`src/rtl/mpu341_int_pkg.sv`:
```
// mpu341_int_pkg: shared FSM state type and constants for the interrupt controller.
package mpu341_int_pkg;
    localparam int NUM_IRQ = 4;
    localparam int IDX_W = $clog2(NUM_IRQ);
    localparam logic [1:0] VEC_PREFIX = 2'b11;
    typedef enum logic [1:0] {IDLE, VECTOR, SERVICE, RETURN} int_state_t;
endpackage

```
`src/rtl/irq_prio_enc.sv`:
```
// irq_prio_enc: fixed-priority encoder, lowest set index wins.
module irq_prio_enc
    import mpu341_int_pkg::*;
(
    input  logic [NUM_IRQ-1:0] req,
    output logic               valid,
    output logic [IDX_W-1:0]   idx
);
    assign valid = |req;
    always_comb begin
        idx = '0;
        for (int i = NUM_IRQ - 1; i >= 0; i--)
            if (req[i]) idx = i[IDX_W-1:0];
    end
endmodule

```
`src/rtl/interrupt_controller.sv`:
```
// interrupt_controller: non-nesting vectored interrupt FSM overriding the sequencer address.
// Define INT_MASK_EN to add a writable per-source enable mask (otherwise all sources enabled).
module interrupt_controller
    import mpu341_int_pkg::*;
(
    input  logic               clk,
    input  logic               sync_reset_n,
    input  logic [NUM_IRQ-1:0] irq,
    input  logic [7:0]         pc,
    input  logic               reti,
    input  logic               mask_we,
    input  logic [NUM_IRQ-1:0] mask_data,
    output logic               ovr_en,
    output logic [7:0]         ovr_addr,
    output logic [NUM_IRQ-1:0] irq_ack,
    output logic               int_active,
    output logic [IDX_W-1:0]   int_id
);
    int_state_t         state, state_nxt;
    logic [7:0]         ret_addr;
    logic [NUM_IRQ-1:0] mask;
    logic               pend_vld;
    logic [IDX_W-1:0]   pend_idx;

`ifdef INT_MASK_EN
    always_ff @(posedge clk) begin
        if (!sync_reset_n) mask <= '1;
        else if (mask_we) mask <= mask_data;
    end
`else
    logic unused_mask_in;
    assign mask = '1;
    assign unused_mask_in = ^{mask_we, mask_data};
`endif

    irq_prio_enc u_prio (
        .req   (irq & mask),
        .valid (pend_vld),
        .idx   (pend_idx)
    );

    always_ff @(posedge clk) begin
        if (!sync_reset_n) begin
            state    <= IDLE;
            int_id   <= '0;
            ret_addr <= 8'h00;
        end else begin
            state <= state_nxt;
            if (state == IDLE && pend_vld) int_id <= pend_idx;
            if (state == VECTOR) ret_addr <= pc + 8'd1;
        end
    end

    always_comb begin
        state_nxt = state;
        case (state)
            IDLE:    state_nxt = pend_vld ? VECTOR : IDLE;
            VECTOR:  state_nxt = SERVICE;
            SERVICE: state_nxt = reti ? RETURN : SERVICE;
            RETURN:  state_nxt = IDLE;
            default: state_nxt = IDLE;
        endcase
    end

    assign ovr_en     = (state == VECTOR) || (state == RETURN);
    assign ovr_addr   = (state == VECTOR) ? {VEC_PREFIX, int_id, 4'h0} :
                        (state == RETURN) ? ret_addr : 8'h00;
    assign irq_ack    = (state == VECTOR) ? NUM_IRQ'(1) << int_id : '0;
    assign int_active = state != IDLE;
endmodule

```
`config.mk`:
```
export PLATFORM = ihp-sg13g2
export DESIGN_NAME = interrupt_controller
export DESIGN_NICKNAME = d
export VERILOG_FILES = /design/src/rtl/mpu341_int_pkg.sv /design/src/rtl/irq_prio_enc.sv /design/src/rtl/interrupt_controller.sv
export SDC_FILE = /design/constraint.sdc
export NUM_CORES = 1
export LEC_CHECK = 0
export BUFFER_PORTS_ARGS = -buffer_cell sg13g2_buf_2
export CAP_MARGIN = 5
export CORE_AREA = 25 25 88 91
export DETAILED_ROUTE_END_ITERATION = 7
export DIE_AREA = 0 0 113 116
export GPL_ROUTABILITY_DRIVEN = 0
export GPL_TIMING_DRIVEN = 0
export PLACE_DENSITY = 0.71
export RECOVER_POWER = 100
export SLEW_MARGIN = 30
export SYNTH_ARGS = -nofsm -noshare
export SYNTH_HDL_FRONTEND = slang
export SYNTH_SLANG_ARGS = --single-unit
```
`constraint.sdc`:
```
create_clock -name clk -period 1.05 [get_ports clk]
set_input_delay 0.105 -clock clk [delete_from_list [all_inputs] [get_ports clk]]
set_output_delay 0.105 -clock clk [all_outputs]
set_load 0.01 [all_outputs]
```
==> results of run 1 <==
[metal layers]
layer / wire length, um / global-route usage [%] / vias to the layer above / share of wire [%]
Metal1: - / - / 400 / -
Metal2: 1960 / 9.07 / 310 / 60
Metal5: 0 / 0 / - / 0
Metal3: 1250 / 4.42 / 12 / 38
Metal4: 54 / 0 / 0 / 1.7
[repair_timing]
item,CTS,global route
pin swaps,1,1
setup buffers,5,4
resized for setup,11,4
cloned,0,0
setup endpoints to repair,16,10
[worst max-delay path: stages (launching register included)]
cell and delay (ns):
dfrbpq_2 0.20, buf_1 0.10, buf_8 0.10, nand2b_2 0.12, nor3_1 0.10, buf_2 0.11
[path summary, 6_finish.rpt]
| check | startpoint | to | slack (ns) | cells after the start |
|---|---|---|---|---|
| worst min register to register | ret_addr[1]$_SDFFE_PN0P_ | ret_addr[1]$_SDFFE_PN0P_ | 0.31 | 2 |
| worst max register to register | state[0]$_SDFF_PN0_ | ret_addr[3]$_SDFFE_PN0P_ | 0.09 | 6 |
| worst min-delay path | reti | state[0]$_SDFF_PN0_ | 0.13 | 3 |
| worst max-delay path | state[1]$_SDFF_PN0_ | irq_ack[0] | 0.05 | 5 |
[cell usage in the layout, fill, tap and decap left out, types with 2 or more instances in the layout]
master    netlist  layout
xor2_1          4       4
nor2_1          4       2
dfrbpq_1       12      10
xnor2_1         2       2
buf_1           1       9
nor3_1          2       2
nand2b_1        4       3
nor2_2          0       2
nand3_1         2       2
tiehi           1      12
buf_2           0      34
dfrbpq_2        0       2
and2_1          9       9
o21ai_1        10      10
buf_8           2       3
inv_1           5       5
a21oi_1        10      10
nand2_1        11      10
or2_1           2       2
[cell type report]
class,count,area (um^2),share of cell area (%)
Buffer,1,7.26,0.401
Clock buffer,3,27.2,1.50
Inverter,5,27.2,1.50
Multi-Input combinational cell,67,660,36.5
Sequential cell,12,591,32.7
Tie cell,12,87.1,4.81
Timing Repair Buffer,42,410,22.6
[registers in the layout (all words and copies together) (netlist names)]
register	flops
state	2
int_id	2
ret_addr	8
[power breakdown]
| group | switching (W) | total (W) | internal [W] |
|---|---|---|---|
| logic | 0.000152 | 0.000296 | 0.000144 |
| clock network | 0.0000909 | 0.000148 | 0.0000573 |
| registers | 0.0000242 | 0.000715 | 0.000691 |
[per-stage QoR]
stage                     worst slack, ns  hold slack, ns  utilization [%]  cells  instance area [um^2]
after floorplan                     0.212           0.192                -     99                  1400
after global placement              0.144           0.283             41.7    129                  1670
after detailed placement           -0.276           0.292             42.3    132                  1690
after CTS                          0.0163           0.120             43.8    138                  1760
after global routing              -0.0282           0.108             45.2    142                  1810
final                              0.0503           0.126             45.2    142                  1810
[logic make-up (layout without fill, tap and decap cells)]
logic type      count (synthesis)  in the layout  synth area share, %
buf+inv                         8             51                 6.18
compound gates                 23             23                 16.9
flops                          12             12                 44.5
xor+xnor                        6              6                 6.59
other cells                     1             12                0.549
simple gates                   38             38                 25.3
==> flow_summary.ini, run 1 <==
[sta]
slew-limit-headroom_pct = 94.2
fin_skew_ns = 0.00405
worst_pin_slew_ns = 0.146
drv_fanout = 0
setup_tns_ns = 0
layout_min_cycle_time_ns = 1.00
maxSlewViolCount = 0
period_share_pct = 95.2
maxClockFrequency_mhz = 1000
rsz0062_at_grt = yes
final_hold_viol_count = 0
finalSetupViolCount = 0

[critical_path]
path_max_fanout = 8
crit_arrival_ns = 0.89
crit_type = reg2out
cp-start-kind = register
cp.required_ns = 0.94
cp-end-kind = output port

[drt]
vias = 722
dr.pass1.iters = 4
drc = 0
wirelength_mm = 3.26
final_antenna_net_count = 0
drtIter0Drc = 58
wire_per_inst_um = 23.0
drt-vias-per-instance = 5.08

[die]
die_h_um = 116
rows = 17
die-area_um2 = 13100
coreArea_um2 = 4010
io_pins = 36
initial_core_util_pct = 32.9
die_x_um = 113
taps = 0

[logic_synthesis]
synth_cell_types = 23
syn_area_um2 = 1320
synth_area_per_cell_um2 = 15.0
synth-warning-count = 1
synthTopCellsByArea = dfrbpq_1, a21oi_1, o21ai_1, and2_1, nand2_1
yosysMostFrequentCell = dfrbpq_1
ys_ff_latch = 12
synth_top_cell_area_share_pct = 44.5
synth_flop_cell = dfrbpq_1
synth_common_cells = dfrbpq_1, nand2_1, a21oi_1, o21ai_1, and2_1
syn-instance-count = 88
ys_seq_area_share_pct = 44.5
synth_area_leader_cell = dfrbpq_1

[finish]
drive_gt1_share_pct = 32.4
fin_nets = 164
nFillCells = 258
area_growth_syn_to_layout_pct = 37.1
n_antenna_cell = 0

[outcome]
status = completed

[cts]
cts_tree = built
cts_max_path_buffers = 2
cts_sinks = 12
numCtsBuffers = 3
cts_max_level = 1
clkTransAtPathRegs_ns = 0.07
holdBufCountCts = 0
cts_root_buffer = buf_2
clock_latency_ns = 0.17

[global_routing]
grtUsageTotal_pct = 3.26
grt_max_degree = 9
grt_overflow_total = 0
antenna_found_initial = 0
grt_pass1_wl_mm = 4.62
grt_pass1_vias = 740

[power]
power_density_nw_per_um2 = 641
finalPower_w = 0.00116
ir_worst_vdd_v = 0.00587
p_leak_nw = 145

[placed_design]
place_hpwl_mm = 2.52
io_buffers = 30

[flow_run]
maxCapViolCount = 0

[min_path]
hp-class = in2reg
(Power assumes the default switching activity.)
==> run 2, diff against run 1 <==
--- a/config.mk
+++ b/config.mk
@@ -8,13 +8,15 @@
 export BUFFER_PORTS_ARGS = -buffer_cell sg13g2_buf_2
 export CAP_MARGIN = 5
 export CORE_AREA = 25 25 88 91
+export CTS_BUF_LIST = sg13g2_buf_16
 export DETAILED_ROUTE_END_ITERATION = 7
 export DIE_AREA = 0 0 113 116
 export GPL_ROUTABILITY_DRIVEN = 0
 export GPL_TIMING_DRIVEN = 0
-export PLACE_DENSITY = 0.71
+export PLACE_DENSITY = 0.73
 export RECOVER_POWER = 100
 export SLEW_MARGIN = 30
 export SYNTH_ARGS = -nofsm -noshare
 export SYNTH_HDL_FRONTEND = slang
+export SYNTH_HIERARCHICAL = 1
 export SYNTH_SLANG_ARGS = --single-unit
==> flow_summary.ini, run 2 <==
[outcome]
status = completed

[finish]
mostFrequentLayoutCells = buf_2, buf_1, tiehi
final_common_cell = buf_2
largest_reg_flops = 8
n_antenna_cell = 0
top_regs = ret_addr (8), int_id (2), state (2)
area_growth_syn_to_layout_pct = 41.0
regMostFlops = ret_addr
drive_gt1_share_pct = 23.2
fin_cells = 142
finalCoreUtilization_pct = 48.0
nFillCells = 260
fin_nets = 164

[logic_synthesis]
syn-instance-count = 92
synth_area_per_cell_um2 = 14.8
ys_ff_latch = 12
syn_area_um2 = 1360
synthTopCellsByArea = dfrbpq_1, and2_1, a21oi_1, xnor2_1, o21ai_1
yosysMostFrequentCell = dfrbpq_1
synth_area_leader_cell = dfrbpq_1
synth_cell_types = 24
ys_seq_area_share_pct = 43.1
synth_common_cells = dfrbpq_1, and2_1, a21oi_1, nor2_1
synth_flop_cell = dfrbpq_1
synth_top_cell_area_share_pct = 43.1
synth-warning-count = 4

[critical_path]
cp-start-kind = register
crit_type = reg2out
regToRegStartpoint = state[0]$_SDFF_PN0_
cp.required_ns = 0.94
cp-startpoint = state[0]$_SDFF_PN0_
path_max_fanout = 8
r2r_slack_ns = 0.08
crit_arrival_ns = 0.89
cp-end-kind = output port

[drt]
final_antenna_net_count = 0
drc = 0
wirelength_mm = 3.18
dr.pass1.iters = 4
drt-vias-per-instance = 5.06
drtIter0Drc = 38
wire_per_inst_um = 22.4
vias = 719

[global_routing]
grt_overflow_total = 0
grt_pass1_wl_mm = 5.03
grtUsageTotal_pct = 3.48
grt_max_degree = 9
grt_pass1_vias = 757
antenna_found_initial = 0

[power]
power_density_nw_per_um2 = 782
p_leak_nw = 139
ir_worst_vdd_v = 0.00877

[cts]
cts_sinks = 12
numCtsBuffers = 3
holdBufCountCts = 0
cts_max_path_buffers = 2
cts_root_buffer = buf_16
clkTransAtPathRegs_ns = 0.02
cts_max_level = 1
clock_latency_ns = 0.12
cts_tree = built

[die]
die-area_um2 = 13100
die_x_um = 113
io_pins = 36
initial_core_util_pct = 34.0
rows = 17
die_h_um = 116
coreArea_um2 = 4010
taps = 0

[min_path]
min_from = reti
hp-class = in2reg

[flow_run]
maxCapViolCount = 0

[placed_design]
place_hpwl_mm = 2.67
io_buffers = 30
place_inst = 136

[sta]
final_hold_viol_count = 0
layout_min_cycle_time_ns = 0.998
period_share_pct = 95.1
rsz0062_at_grt = no
worst_pin_slew_ns = 0.287
maxSlewViolCount = 0
finalSetupViolCount = 0
drv_fanout = 0
maxClockFrequency_mhz = 1000
fin_skew_ns = 0.000866
slew-limit-headroom_pct = 88.6
==> run 2: cell types whose count changed after synthesis, sizes merged, moves of 2 or more <==
| cell | delta |
|---|---|
| nor2 | +5 |
| and2 | +2 |
| xnor2 | +3 |
| o21ai | -3 |
| a21oi | -2 |
| nor3 | +4 |
| xor2 | -2 |
| nand2 | -4 |
| mux2 | +3 |
==> run 2: final timing paths <==
kind | endpoint | cells past startpoint
worst max-delay path | irq_ack[1] | 7
worst min-delay path | state[0]$_SDFF_PN0_ | 3
worst max register to register | ret_addr[2]$_SDFFE_PN0P_ | 7
worst min register to register | ret_addr[2]$_SDFFE_PN0P_ | 2
==> run 2: stage by stage <==
step                      instance area (um^2)  total power, W  worst slack (ns)  hold slack [ns]  setup TNS [ns]
after floorplan                           1440        0.000847             0.185            0.192               0
after global placement                    1720        0.000927            0.0711            0.280               0
after detailed placement                  1740        0.000942            -0.262            0.291           -1.25
after CTS                                 1920         0.00152           0.00158            0.199               0
after global routing                      1920         0.00156           0.00402            0.211               0
final                                     1920         0.00150            0.0518            0.199               0
==> run 2: timing repair <==
| item | 4_1_cts | 5_1_grt |
|---|---|---|
| endpoints found under the setup margin | 12 | 14 |
| pin swaps | 0 | 1 |
| setup buffers | 4 | 0 |
| gates resized for setup | 7 | 8 |
==> run 2: kinds of logic after synthesis <==
group                     after synthesis  synth area share (%)
and+or+nand+nor                        44                  28.6
AOI/OAI and AO/OA                      16                  11.0
DFF                                    12                  43.1
buffers and inverters                   9                  5.32
xor gates and xnor gates                7                  7.45
muxes                                   3                  3.99
other                                   1                 0.532
==> run 2: final cells by class <==
type	count	area [um^2]	area share, %
Inverter	6	32.7	1.70
Tie cell	12	87.1	4.53
Sequential cell	12	590	30.7
Multi-Input combinational cell	70	704	36.6
Buffer	2	30.8	1.60
Timing Repair Buffer	37	343	17.8
Clock buffer	3	136	7.08
==> run 2: per-layer routing <==
| metal | routed length, um | share of wire, % | vias to the layer above | global-route usage [%] |
|---|---|---|---|---|
| Metal4 | 78 | 2.5 | 0 | 0 |
| Metal2 | 2040 | 64 | 301 | 10.3 |
| Metal1 | - | - | 401 | - |
| Metal3 | 1060 | 33 | 17 | 4.28 |
| Metal5 | 0 | 0 | - | 0 |
==> run 2: worst max-delay path: stages (launching register included) <==
cell      delay [ns]
dfrbpq_2        0.19
buf_8           0.07
buf_8           0.07
nor2b_2         0.12
buf_8           0.09
nand2_2         0.06
nor2_2          0.06
buf_1           0.11
==> run 2: power breakdown <==
part           internal, W  total [W]  switching [W]
logic             0.000130   0.000252       0.000122
registers         0.000688   0.000708      0.0000201
clock network     0.000415   0.000544       0.000128
total              0.00123    0.00150       0.000270
==> run 3, diff against run 2 <==
--- a/config.mk
+++ b/config.mk
@@ -13,7 +13,7 @@
 export DIE_AREA = 0 0 113 116
 export GPL_ROUTABILITY_DRIVEN = 0
 export GPL_TIMING_DRIVEN = 0
-export PLACE_DENSITY = 0.73
+export PLACE_DENSITY_LB_ADDON = 0.25
 export RECOVER_POWER = 100
 export SLEW_MARGIN = 30
 export SYNTH_ARGS = -nofsm -noshare
==> flow_summary.ini, run 3 (synthesized netlist as in run 2, its figures left out) <==
[sta]
fin_skew_ns = 0.000661
worst_pin_slew_ns = 0.287
timing.hold.ws_ns = 0.195
period_share_pct = 93.1
final_hold_viol_count = 0
drv_fanout = 0
maxClockFrequency_mhz = 1020
slew-limit-headroom_pct = 88.6
rsz0062_at_grt = no
finalSetupViolCount = 0
layout_min_cycle_time_ns = 0.978
maxSlewViolCount = 0

[drt]
wirelength_mm = 2.94
final_antenna_net_count = 0
wire_per_inst_um = 20.7
drt-vias-per-instance = 4.79
dr.pass1.iters = 4
drtIter0Drc = 22
drc = 0
vias = 680

[critical_path]
crit_arrival_ns = 0.87
cp.required_ns = 0.94
cp-end-kind = output port
path_max_fanout = 8
crit_type = reg2out
cp-start-kind = register

[finish]
finalCoreUtilization_pct = 48.1
regMostFlops = ret_addr
fin_nets = 164
drive_gt1_share_pct = 26.8
final_common_cell = buf_2
n_antenna_cell = 0
top_regs = ret_addr (8), int_id (2), state (2)
largest_reg_flops = 8
fin_cells = 142
area_growth_syn_to_layout_pct = 41.2
mostFrequentLayoutCells = buf_2, tiehi, buf_1, and2_1, dfrbpq_1

[placed_design]
place_hpwl_mm = 2.47
io_buffers = 30
place_inst = 136

[cts]
cts_root_buffer = buf_16
cts_max_path_buffers = 2
numCtsBuffers = 3
cts_max_level = 1
clkTransAtPathRegs_ns = 0.02
clock_latency_ns = 0.12
cts_sinks = 12
cts_tree = built

[global_routing]
grt_overflow_total = 0
globalRoutemetal4Util_pct = 0
grt_pass1_wl_mm = 4.59
antenna_found_initial = 0
top_usage_layer = Metal2
grtUsageTotal_pct = 3.23
grt_max_degree = 9
grt.metal2_usage_pct = 8.97
grt_pass1_vias = 726
use_metal3_pct = 4.42

[die]
die_h_um = 116
taps = 0
initial_core_util_pct = 34.0
io_pins = 36
die-area_um2 = 13100
die_x_um = 113
coreArea_um2 = 4010
rows = 17

[power]
power_density_nw_per_um2 = 782
ir_worst_vdd_v = 0.00763
finalPower_w = 0.00151
p_leak_nw = 143

[outcome]
status = completed

[flow_run]
maxCapViolCount = 0

[min_path]
hp-class = in2reg
## run 3: area by class of cell
cell class              count  area [um^2]
repair buffers             37          347
flip-flops and latches     12          590
multi-input cells          70          704
tie cells                  12         87.1
fillers                   240         2080
plain buffers               2         30.8
clock buffers               3          136
inverters                   6         32.7
## run 3: through the flow
stage          setup TNS (ns)  setup slack, ns  cell area, um^2
6_report                    0           0.0725             1930
5_1_grt                     0          0.00281             1930
4_1_cts                     0          0.00615             1920
3_5_place_dp            -1.26           -0.257             1740
3_3_place_gp                0           0.0638             1720
2_1_floorplan               0            0.185             1440
## run 3: routing by layer
layer   up-vias  wire length, um
Metal5        -                0
Metal4        0                0
Metal3        0             1050
Metal2      283             1890
Metal1      397                -
## run 3: power breakdown
| part | total (W) | internal [W] | switching, W |
|---|---|---|---|
| clock | 0.000553 | 0.000416 | 0.000138 |
| sequential | 0.000707 | 0.000688 | 0.0000196 |
| combinational | 0.000247 | 0.000130 | 0.000116 |
## run 3: worst paths after layout
kind / endpoint / slack (ns) / startpoint / depth (start not counted)
min: state[0]$_SDFF_PN0_ / 0.20 / reti / 3
max reg2reg: ret_addr[0]$_SDFFE_PN0P_ / 0.11 / state[0]$_SDFF_PN0_ / 8
max: irq_ack[1] / 0.07 / state[0]$_SDFF_PN0_ / 7
min reg2reg: ret_addr[2]$_SDFFE_PN0P_ / 0.29 / ret_addr[2]$_SDFFE_PN0P_ / 2
## run 3: repair_timing
item	CTS	global route
endpoints found under the setup margin	10	18
resized for setup	6	6
hold buffers	0	0
setup buffers	4	0
## run 3: worst max-delay path, stage by stage, from the launching register on
cell      delay (ns)
dfrbpq_2        0.19
buf_8           0.07
buf_8           0.07
nor2b_2         0.12
buf_8           0.09
nand2_2         0.06
nor2_1          0.06
buf_2           0.09
